## src/rtl/csa16_mw_addsub_sched.sv

```systemverilog
// Round-robin scheduler for one shared 16-bit carry-select adder.
// Runs multi-word add/sub by chaining the carry through the adder, LS word first.
module csa16_mw_addsub_sched #(
   parameter int W         = 16,
   parameter int MAX_WORDS = 8,
   parameter int LW        = $clog2(MAX_WORDS)
) (
   input  logic            clk,
   input  logic            rst,
   input  logic [1:0]      req,
   input  logic [1:0]      req_sub,
   input  logic [2*LW-1:0] req_len,
   output logic [1:0]      gnt,
   input  logic            in_valid,
   input  logic [W-1:0]    in_a,
   input  logic [W-1:0]    in_b,
   output logic            in_ready,
   output logic            out_valid,
   output logic [W-1:0]    out_sum,
   output logic            out_last,
   output logic            out_carry,
   input  logic            out_ready,
   output logic            busy,
   output logic [W-1:0]    adder_a,
   output logic [W-1:0]    adder_b,
   output logic            adder_cin,
   input  logic [W-1:0]    adder_sum,
   input  logic            adder_cout
);

   localparam logic [1:0] S_IDLE  = 2'd0;
   localparam logic [1:0] S_GRANT = 2'd1;
   localparam logic [1:0] S_RUN   = 2'd2;
   localparam logic [1:0] S_DRAIN = 2'd3;

   logic [1:0]    r_state;
   logic [1:0]    r_gnt;
   logic          r_rr;
   logic          r_win;
   logic          r_sub;
   logic          r_creg;
   logic [LW-1:0] r_len;
   logic [LW-1:0] r_cnt;
   logic          r_ov;
   logic [W-1:0]  r_sum;
   logic          r_last;
   logic          r_carry;

   logic          w_run;
   logic          w_fire;
   logic          w_ofire;
   logic          w_beat_last;
   logic          w_pick;

   assign w_run       = (r_state == S_RUN);
   assign in_ready    = w_run & (~r_ov | out_ready);
   assign w_fire      = in_valid & in_ready;
   assign w_ofire     = r_ov & out_ready;
   assign w_beat_last = (r_cnt == r_len);
   // both requesting: the pointer decides; otherwise the lone requester wins
   assign w_pick      = (req == 2'b11) ? r_rr : req[1];

   assign adder_a   = w_run ? in_a : '0;
   assign adder_b   = w_run ? (r_sub ? ~in_b : in_b) : '0;
   assign adder_cin = w_run & r_creg;

   assign gnt       = r_gnt;
   assign busy      = (r_state != S_IDLE);
   assign out_valid = r_ov;
   assign out_sum   = r_sum;
   assign out_last  = r_last;
   assign out_carry = r_carry;

   always_ff @(posedge clk) begin
      if (rst) begin
         r_state <= S_IDLE;
         r_gnt   <= 2'b00;
         r_rr    <= 1'b0;
         r_win   <= 1'b0;
         r_sub   <= 1'b0;
         r_creg  <= 1'b0;
         r_len   <= '0;
         r_cnt   <= '0;
      end else begin
         case (r_state)
            S_IDLE: begin
               if (|req) begin
                  r_state <= S_GRANT;
                  r_win   <= w_pick;
                  r_gnt   <= w_pick ? 2'b10 : 2'b01;
               end
            end
            S_GRANT: begin
               r_sub   <= req_sub[r_win];
               r_creg  <= req_sub[r_win];
               r_len   <= r_win ? req_len[2*LW-1:LW] : req_len[LW-1:0];
               r_cnt   <= '0;
               r_state <= S_RUN;
            end
            S_RUN: begin
               if (w_fire) begin
                  r_cnt  <= r_cnt + 1'b1;
                  r_creg <= adder_cout;
                  if (w_beat_last) r_state <= S_DRAIN;
               end
            end
            default: begin
               if (w_ofire && r_last) begin
                  r_state <= S_IDLE;
                  r_gnt   <= 2'b00;
                  r_rr    <= ~r_win;
               end
            end
         endcase
      end
   end

   // one-entry result register; a new beat may load while the old one drains
   always_ff @(posedge clk) begin
      if (rst) begin
         r_ov    <= 1'b0;
         r_sum   <= '0;
         r_last  <= 1'b0;
         r_carry <= 1'b0;
      end else if (w_fire) begin
         r_ov    <= 1'b1;
         r_sum   <= adder_sum;
         r_last  <= w_beat_last;
         r_carry <= w_beat_last & (adder_cout ^ r_sub);
      end else if (out_ready) begin
         r_ov    <= 1'b0;
      end
   end

endmodule

```

## config.mk

```make
export PLATFORM = ihp-sg13g2
export DESIGN_NAME = csa16_mw_addsub_sched
export DESIGN_NICKNAME = d
export VERILOG_FILES = /design/src/rtl/csa16_mw_addsub_sched.sv
export SDC_FILE = /design/constraint.sdc
export NUM_CORES = 1
export LEC_CHECK = 0
export BUFFER_PORTS_ARGS = -buffer_cell sg13g2_buf_2
export CORE_UTILIZATION = 38
export DETAILED_ROUTE_END_ITERATION = 7
export PLACE_DENSITY = 0.72
export SLEW_MARGIN = 5
export SYNTH_ARGS = -nofsm -noshare
export SYNTH_HDL_FRONTEND = slang
export SYNTH_SLANG_ARGS = --single-unit
```

## constraint.sdc

```tcl
create_clock -name clk -period 2.5 [get_ports clk]
set_input_delay 0.375 -clock clk [delete_from_list [all_inputs] [get_ports clk]]
set_output_delay 0.375 -clock clk [all_outputs]
set_load 0.02 [all_outputs]
```

## ihp-sg13g2_excerpts/config.mk

```make
# Excerpt of ihp-sg13g2/config.mk
# The design's config.mk overrides what is set with ?=.
export DONT_USE_CELLS += \
sg13g2_lgcp_1 \
sg13g2_sighold \
sg13g2_slgcp_1 \
sg13g2_dfrbp_2
export MIN_ROUTING_LAYER    ?= Metal2
export MAX_ROUTING_LAYER    ?= Metal5
```

## ihp-sg13g2_excerpts/tech.lef

```lef
# Excerpt of ihp-sg13g2/lef/sg13g2_tech.lef
LAYER Metal2
  TYPE ROUTING ;
  DIRECTION VERTICAL ;
  PITCH 0.48 ;
  WIDTH 0.20 ;
END Metal2
LAYER Metal3
  TYPE ROUTING ;
  DIRECTION HORIZONTAL ;
  PITCH 0.42 ;
  WIDTH 0.20 ;
END Metal3
LAYER Metal4
  TYPE ROUTING ;
  DIRECTION VERTICAL ;
  PITCH 0.48 ;
  WIDTH 0.20 ;
END Metal4
LAYER Metal5
  TYPE ROUTING ;
  DIRECTION HORIZONTAL ;
  PITCH 0.42 ;
  WIDTH 0.20 ;
END Metal5
# Excerpt of ihp-sg13g2/lef/sg13g2_stdcell.lef
SITE CoreSite
  CLASS CORE ;
  SIZE 0.48 BY 3.78 ;
END CoreSite
```

## ihp-sg13g2_excerpts/setRC.tcl

```tcl
# Excerpt of ihp-sg13g2/setRC.tcl
# Resistance in kohm and capacitance in pF, per um of wire. Final timing uses extracted values instead.
set_layer_rc -layer Metal2 -resistance 2.53519E-03 -capacitance 1.69121E-04
set_layer_rc -layer Metal3 -resistance 1.54329E-03 -capacitance 1.82832E-04
set_layer_rc -layer Metal4 -resistance 6.31424E-04 -capacitance 1.66454E-04
set_layer_rc -layer Metal5 -resistance 6.84051E-04 -capacitance 8.57431E-05
set_wire_rc -signal -resistance 2.07259E-03 -capacitance 1.73072E-04
set_wire_rc -clock -resistance 2.48603E-03 -capacitance 1.44812E-04
```

## ihp-sg13g2_excerpts/cells.lib

```liberty
/* Parts of the Liberty data used for synthesis and timing (excerpt, values as in the source).
   Cells: for some kinds of gate, the type with the most instances after synthesis of the first run.
   Some cells of the worst setup path after synthesis of the first run are included. Some of that
   path's arcs have their delay table, in full. The other tables are samples, cut to their first
   index points. Everything else is left out. */
/* ihp-sg13g2/lib/sg13g2_stdcell_typ_1p20V_25C.lib */
library (sg13g2_stdcell_typ_1p20V_25C) {
  delay_model : table_lookup;
  capacitive_load_unit (1,pf);
  leakage_power_unit : "1pW";
  time_unit : "1ns";
  voltage_unit : "1V";
  nom_temperature : 25;
  nom_voltage : 1.2;
  operating_conditions (sg13g2_stdcell_typ_1p20V_25C) {
    process : 1;
    temperature : 25;
    voltage : 1.2;
  }
  lu_table_template (TIMING_DELAY_7x7ds1) {
    variable_1 : input_net_transition;
    variable_2 : total_output_net_capacitance;
  }
  power_lut_template (passive_POWER_7x1ds1) {
    variable_1 : input_transition_time;
  }
  cell (sg13g2_a21oi_1) {
    area : 9.072;
    cell_leakage_power : 114.477;
    pin (Y) {
      direction : "output";
      function : "!((A1*A2)+B1)";
    }
    pin (A1) {
      direction : "input";
      capacitance : 0.00301392;
    }
    pin (A2) {
      direction : "input";
      capacitance : 0.00304949;
    }
    pin (B1) {
      direction : "input";
      capacitance : 0.00287829;
    }
  }
  cell (sg13g2_dfrbpq_1) {
    area : 48.9888;
    cell_leakage_power : 510.516;
    pin (Q) {
      direction : "output";
      function : "IQ";
      timing () {
        related_pin : "CLK";
        timing_sense : non_unate;
        timing_type : rising_edge;
        cell_fall (TIMING_DELAY_7x7ds1) {
          index_1 ("0.0186, 0.0966, 0.174, 0.3294, 0.6408, 1.263, 2.5074");
          index_2 ("0.001, 0.0234, 0.039, 0.0648, 0.108, 0.18, 0.3");
          values ( \
            "0.154285, 0.209118, 0.243731, 0.300859, 0.396453, 0.555453, 0.820278", \
            "0.191894, 0.246853, 0.281603, 0.338701, 0.434144, 0.593605, 0.857955", \
            "0.217177, 0.272107, 0.306819, 0.363899, 0.459339, 0.618299, 0.883161", \
            "0.253708, 0.308658, 0.343414, 0.400468, 0.495945, 0.654813, 0.919667", \
            "0.304544, 0.359502, 0.394272, 0.451322, 0.546755, 0.705678, 0.97054", \
            "0.373717, 0.428682, 0.463415, 0.520528, 0.615938, 0.774976, 1.03977", \
            "0.460282, 0.51517, 0.549932, 0.607023, 0.702482, 0.861511, 1.12629" \
          );
        }
      }
    }
    pin (CLK) {
      direction : "input";
      capacitance : 0.00276968;
      internal_power () {
        rise_power (passive_POWER_7x1ds1) {
          index_1 ("0.0186, 0.0966");
          values ( \
            "0.0110468, 0.0106605" \
          );
        }
      }
    }
    pin (D) {
      direction : "input";
      capacitance : 0.00141962;
    }
    pin (RESET_B) {
      direction : "input";
      capacitance : 0.00508666;
    }
    ff (IQ,IQN) {
      clear : "RESET_B'";
      clocked_on : "CLK";
      next_state : "D";
    }
  }
  cell (sg13g2_nand2_1) {
    area : 7.2576;
    cell_leakage_power : 81.2456;
    pin (Y) {
      direction : "output";
      function : "!(A*B)";
    }
    pin (A) {
      direction : "input";
      capacitance : 0.00288593;
    }
    pin (B) {
      direction : "input";
      capacitance : 0.00297812;
    }
  }
  cell (sg13g2_nand2b_1) {
    area : 9.072;
    pin (Y) {
      direction : "output";
      function : "!(!A_N*B)";
      timing () {
        related_pin : "A_N";
        timing_sense : positive_unate;
        timing_type : combinational;
        cell_fall (TIMING_DELAY_7x7ds1) {
          index_1 ("0.0186, 0.0966, 0.174, 0.3294, 0.6408, 1.263, 2.5074");
          index_2 ("0.001, 0.0234, 0.039, 0.0648, 0.108, 0.18, 0.3");
          values ( \
            "0.0626503, 0.158686, 0.222765, 0.32854, 0.505194, 0.799829, 1.29049", \
            "0.0948581, 0.191487, 0.25572, 0.361616, 0.538731, 0.83314, 1.32399", \
            "0.11484, 0.211766, 0.276001, 0.381948, 0.558875, 0.853438, 1.34449", \
            "0.142651, 0.240671, 0.305152, 0.411212, 0.588038, 0.882696, 1.37386", \
            "0.179495, 0.280579, 0.34457, 0.450354, 0.627321, 0.922105, 1.41301", \
            "0.224471, 0.333789, 0.397423, 0.502937, 0.67897, 0.973889, 1.46451", \
            "0.27708, 0.403655, 0.467955, 0.573956, 0.750569, 1.04411, 1.53455" \
          );
        }
      }
    }
    pin (A_N) {
      direction : "input";
      capacitance : 0.00224218;
    }
    pin (B) {
      direction : "input";
      capacitance : 0.00302537;
    }
  }
}
```

Cells and area after synthesis of the first run, for the excerpt's cell types
{"cell": "nand2_1", "count": 42, "total_area_um2": 304.8}
{"cell": "dfrbpq_1", "count": 33, "total_area_um2": 1616.6}
{"cell": "a21oi_1", "count": 28, "total_area_um2": 254.0}
{"cell": "nand2b_1", "count": 4, "total_area_um2": 36.3}
{"cell": "other types (24)", "count": 117, "total_area_um2": 1246.5}
{"cell": "all cells", "count": 224, "total_area_um2": 3458.2}

Worst setup path after synthesis of the first run, arc by arc
Ideal clock, no wire load.
{"block": "synth_launch", "path_type": "flip-flop to output port", "launch_clk_at_ns": 0.0000}
{"cell": "dfrbpq_1", "pins": "CLK->Q", "edge_in_out": "rise->fall", "input_slew_ns": 0.0000, "output_load_pF": 0.0210, "arc_delay_ns": 0.1943}
{"cell": "nand2b_1", "pins": "A_N->Y", "edge_in_out": "fall->fall", "input_slew_ns": 0.0719, "output_load_pF": 0.0022, "arc_delay_ns": 0.0900}
{"cell": "buf_1", "pins": "A->X", "edge_in_out": "fall->fall", "input_slew_ns": 0.0357, "output_load_pF": 0.0268, "arc_delay_ns": 0.1229}
{"cell": "buf_1", "pins": "A->X", "edge_in_out": "fall->fall", "input_slew_ns": 0.0900, "output_load_pF": 0.0307, "arc_delay_ns": 0.1556}
{"cell": "nor2_1", "pins": "A->Y", "edge_in_out": "fall->rise", "input_slew_ns": 0.1020, "output_load_pF": 0.0200, "arc_delay_ns": 0.1848}
{"block": "synth_path_end", "arrival_ns": 0.7475, "t_required_ns": 2.1250, "slack_ns": 1.3775}

==> results of run 1 <==
through the flow:
stage	area, um2	setup WS [ps]	hold WS (ps)	power (mW)
after detailed placement	4660	1140	291	1.01
after CTS	4830	915	303	1.29
after global routing	4830	797	313	1.34
final	4830	930	299	1.28
after floorplan	3690	1380	279	0.926
after global placement	4660	1190	287	1.01
placed cells by master, fill, tap and decap left out, drive strengths merged, types with 2 or more instances in the layout:
cell / n
buf: 143
nor2: 25
dfrbpq: 33
and2: 18
nand2b: 4
xnor2: 16
nor2b: 3
mux2: 5
inv: 11
xor2: 4
a21oi: 28
tiehi: 33
o21ai: 2
nor3: 6
nand2: 43
or2: 4
nand3: 7
cells by family (layout without fill, tap and decap cells):
group | Yosys count | in the layout
other | 1 | 33
buffers and inverters | 20 | 154
DFF | 33 | 33
muxes | 5 | 5
AOI/OAI and AO/OA | 31 | 31
xor gates and xnor gates | 20 | 20
and+or+nand+nor | 114 | 114
final cells by class:
cell class                      count  share of cell area, %
Sequential cell                    33                   33.5
Multi-Input combinational cell    170                   33.1
Clock inverter                      7                  0.789
Inverter                            4                  0.451
Tie cell                           33                   4.96
Timing Repair Buffer              134                   24.6
Clock buffer                        9                   2.70
registers in the layout, indices dropped and copies added (netlist names):
signal / count
out_valid: 1
out_sum: 16
r_cnt: 3
r_sub: 1
r_creg: 1
r_rr: 1
out_carry: 1
r_len: 3
gnt: 2
out_last: 1
r_state: 2
r_win: 1
per-layer routing:
layer / track usage (%) / wire length (um) / share of wire (%)
Metal5: 0 / 0 / 0
Metal4: 0 / 93 / 1.1
Metal3: 10.5 / 3900 / 46
Metal2: 17.2 / 4440 / 53
final timing paths:
check                                                 to  depth (start not counted)
worst max-delay path                          adder_a[8]                          5
worst min-delay path            out_sum[13]$_SDFFE_PP0P_                          2
worst max register to register   out_sum[8]$_SDFFE_PP0P_                          6
worst min register to register  out_sum[13]$_SDFFE_PP0P_                          2
report_power, final:
group,internal [mW],total [mW],switching [mW]
clock,0.140,0.273,0.132
combinational,0.105,0.235,0.130
sequential,0.754,0.769,0.0151
total,1.00,1.28,0.277
critical path, stage by stage (launching register included):
cell and delay (ps):
dfrbpq_1 240, nor2b_2 210, buf_1 150, buf_1 160, and2_1 120, buf_2 100
==> results.json, run 1 <==
{
  "outcome": "completed",
  "final-setup-viol-count": 0,
  "fin_util_pct": 56.0,
  "rsz0062_at_grt": "no",
  "dr_total_vias": 1850,
  "hold_viol_final": 0,
  "synth.top_cells.by_count": "42 x nand2_1, 33 x dfrbpq_1, 28 x a21oi_1, 25 x nor2_1, 18 x and2_1",
  "finalClockSkew_ps": 4.26,
  "tns_ps": 0,
  "antenna-diode-count": 0,
  "cts.sinks": 33,
  "grt.total_usage_pct": 6.73,
  "min-delay-start": "out_sum[13]$_SDFFE_PP0P_",
  "synth_cells": 224,
  "power_density_mw_per_mm2": 264,
  "synth_simple_gate_area_share_pct": 27.0,
  "clk_latency_ps": 220,
  "yosys.area.top_type": "dfrbpq_1",
  "ys_warn_count": 1,
  "max-slew-margin-rel_pct": 90.0,
  "grt_pass1_wl_um": 13000,
  "dieArea_mm2": 0.0170,
  "hold_buffers": 0,
  "yosys-mux-area-fraction_pct": 2.62,
  "routedWlPerCell_um": 21.6,
  "synthXorXnorAreaFrac_pct": 8.39,
  "cts.root.buffer_cell": "buf_4",
  "required_ps": 2120,
  "ir_drop_uv": 2710,
  "gr-total-overflow": 0,
  "drtIter0Drc": 127,
  "yosysSeqAreaShare_pct": 46.7,
  "cts_tree": "built",
  "synth.distinct_cells": 28,
  "synth_most_common_cell": "nand2_1",
  "p_leak_nw": 258,
  "synth_seq_cells": 33,
  "worstReg2RegStart": "r_state[1]$_SDFFE_PP0P_",
  "seqCellArea_mm2": 0.00162,
  "drc": 0,
  "maxCapViolCount": 0,
  "cts-buffers-inserted": 9,
  "tap-cell-count": 0,
  "critical_path.max_fanout": 8,
  "max_freq_mhz": 637,
  "end_kind": "primary output",
  "hold_class": "reg -> reg",
  "min_period_ps": 1570,
  "critical_path.startpoint": "r_state[1]$_SDFFE_PP0P_",
  "grt_antenna_before_repair": 0,
  "drt_wl_total_um": 8440,
  "area_growth_pct": 39.7,
  "start_util_pct": 40.1,
  "ant_nets": 0,
  "die_y_um": 130,
  "fin_nets": 448,
  "netlist_area_mm2": 0.00346,
  "critPathKind": "reg -> out",
  "routed_via_density": 4.74,
  "multi_input_area_mm2": 0.00160,
  "drive_gt1_share_pct": 33.1,
  "cts_max_level": 3,
  "final_cells": 390,
  "drv_slew": 0,
  "gp_congestion": 0.590,
  "ys_top_cells_by_area": "dfrbpq_1 47%, nand2_1 8.8%, a21oi_1 7.3%",
  "synth_top_area_share_pct": 46.7,
  "place_inst": 374,
  "nFillCells": 505,
  "drv_fanout": 0,
  "fp.dieW_um": 130,
  "synth_comb_area_leader": "simple AND/OR/NAND/NOR gates",
  "final.period_utilization_pct": 62.8,
  "ys.flop_type": "dfrbpq_1",
  "core_area_mm2": 0.00862,
  "cts_max_path_buffers": 2,
  "worst_pin_slew_ps": 251,
  "rows": 24,
  "io_pins": 119,
  "crit_arrival_ps": 1200,
  "grt_pass1_vias": 1930,
  "reg2reg_slack_ps": 1210,
  "cts.repair.resized": 0,
  "numPortBuffers": 118,
  "place.detailed.hpwl_um": 7110,
  "grt_max_degree": 9,
  "path_clk_slew_ps": 40,
  "start_kind": "flop",
  "avgSynthCellArea_um2": 15.4,
  "dr.pass1.iters": 4,
  "cts_setup_buffers": 0,
  "synth-compound-area-share_pct": 8.18
}
Power figures use the tool's default switching activity.
==> run 2, diff against run 1 <==
- clock period: 2.5 -> 1.55 ns (I/O delays scaled with it)
==> results.json, run 2 (synthesis results as in run 1) <==
{
  "place.detailed.hpwl_um": 6970,
  "maxCapViolCount": 0,
  "tns_ps": 0,
  "cts.repair.resized": 0,
  "clk_latency_ps": 220,
  "tap-cell-count": 0,
  "drc": 0,
  "dieArea_mm2": 0.0170,
  "drive_gt1_share_pct": 33.5,
  "max_freq_mhz": 728,
  "reg2reg_depth": 5,
  "path_clk_slew_ps": 40,
  "io_pins": 119,
  "max-slew-margin-rel_pct": 88.7,
  "ir_drop_uv": 6050,
  "drv_slew": 0,
  "gr-total-overflow": 0,
  "worst_pin_slew_ps": 284,
  "dr.pass1.iters": 4,
  "reg2reg_slack_ps": 380,
  "r2r_end": "out_sum[14]$_SDFFE_PP0P_",
  "cts-buffers-inserted": 9,
  "hold_class": "in -> reg",
  "routed_via_density": 4.67,
  "area_growth_pct": 39.3,
  "power_density_mw_per_mm2": 427,
  "hold_viol_final": 0,
  "outcome": "completed",
  "grt_pass1_wl_um": 12500,
  "grt.total_usage_pct": 6.56,
  "die_y_um": 130,
  "grt_antenna_before_repair": 0,
  "dr_total_vias": 1813,
  "grt_pass1_vias": 1883,
  "hold_buffers": 0,
  "final.period_utilization_pct": 88.6,
  "drt_wl_total_um": 8190,
  "core_area_mm2": 0.00862,
  "crit_arrival_ps": 1140,
  "end_kind": "primary output",
  "start_kind": "flop",
  "cts_tree": "built",
  "cts.sinks": 33,
  "required_ps": 1320,
  "cts_max_path_buffers": 2,
  "worstReg2RegStart": "r_state[1]$_SDFFE_PP0P_",
  "cts_max_level": 3,
  "place_inst": 372,
  "gp_congestion": 0.591,
  "drtIter0Drc": 82,
  "p_leak_nw": 261,
  "total_power_mw": 2.06,
  "final-setup-viol-count": 0,
  "fin_nets": 446,
  "grt_max_degree": 9,
  "largest_reg_flops": 16,
  "crit_end": "adder_a[13]",
  "numPortBuffers": 118,
  "routedWlPerCell_um": 21.1,
  "cts.root.buffer_cell": "buf_4",
  "start_util_pct": 40.1,
  "antenna-diode-count": 0,
  "mostFrequentLayoutCell": "buf_2",
  "critPathKind": "reg -> out",
  "min_period_ps": 1370,
  "final_cell_mix": "119 x buf_2, 42 x nand2_1, 33 x dfrbpq_1, 33 x tiehi, 28 x a21oi_1",
  "critical_path.startpoint": "r_state[1]$_SDFFE_PP0P_",
  "drv_fanout": 0,
  "final_cells": 388,
  "nFillCells": 500,
  "ant_nets": 0,
  "cts_setup_buffers": 0,
  "critical_path.max_fanout": 8,
  "rows": 24,
  "fp.dieW_um": 130,
  "rsz0062_at_grt": "no",
  "finalClockSkew_ps": 3.63
}
==> run 2: cell types whose count changed in the layout (fill, tap and decap cells not counted) <==
cell   delta
buf_1     -3
buf_2     +1
==> run 2: critical path, cell delays in order (launching register included) <==
cell and delay [ps]:
dfrbpq_1 240, nor2b_2 180, buf_1 170, buf_2 140, and2_1 100, buf_2 100
==> run 2: layer usage <==
layer,GRT usage [%],wire (um),vias to the layer above
Metal1,-,-,1033
Metal4,0,49,0
Metal3,10.3,3740,16
Metal5,0,0,-
Metal2,16.7,4400,764
==> run 2: worst min path at each step <==
stage	from	slack [ps]	to	cells after the start
4_1_cts	rst	160	out_last$_SDFFE_PP0P_	2
6_report	rst	170	out_last$_SDFFE_PP0P_	2
5_1_grt	adder_sum[10]	170	out_sum[10]$_SDFFE_PP0P_	3
2_1_floorplan	r_rr$_SDFFE_PP0P_	280	r_rr$_SDFFE_PP0P_	2
3_5_place_dp	out_sum[13]$_SDFFE_PP0P_	290	out_sum[13]$_SDFFE_PP0P_	2
3_3_place_gp	out_sum[6]$_SDFFE_PP0P_	290	out_sum[6]$_SDFFE_PP0P_	2
==> run 2: layout make-up <==
class                   count  area, um2  share of cell area [%]
inverters                   4       21.8                   0.452
flip-flops and latches     33       1620                    33.6
clock buffers               9        131                    2.71
repair buffers            132       1170                    24.4
tie cells                  33        240                    4.97
clock inverters             7       38.1                   0.791
multi-input cells         170       1600                    33.1
==> run 2: per-stage QoR <==
step	setup slack, ps	hold WS (ps)	utilization (%)	cell area [um2]
5_1_grt	45.5	172	55.9	4820
4_1_cts	109	160	55.9	4820
3_5_place_dp	356	291	53.9	4650
6_report	176	166	55.9	4820
2_1_floorplan	570	279	-	3690
3_3_place_gp	411	286	53.9	4650
==> run 2: report_power, final <==
group	internal, mW	switching (mW)	total, mW
logic	0.170	0.206	0.376
registers	1.22	0.0251	1.24
clock network	0.226	0.215	0.441
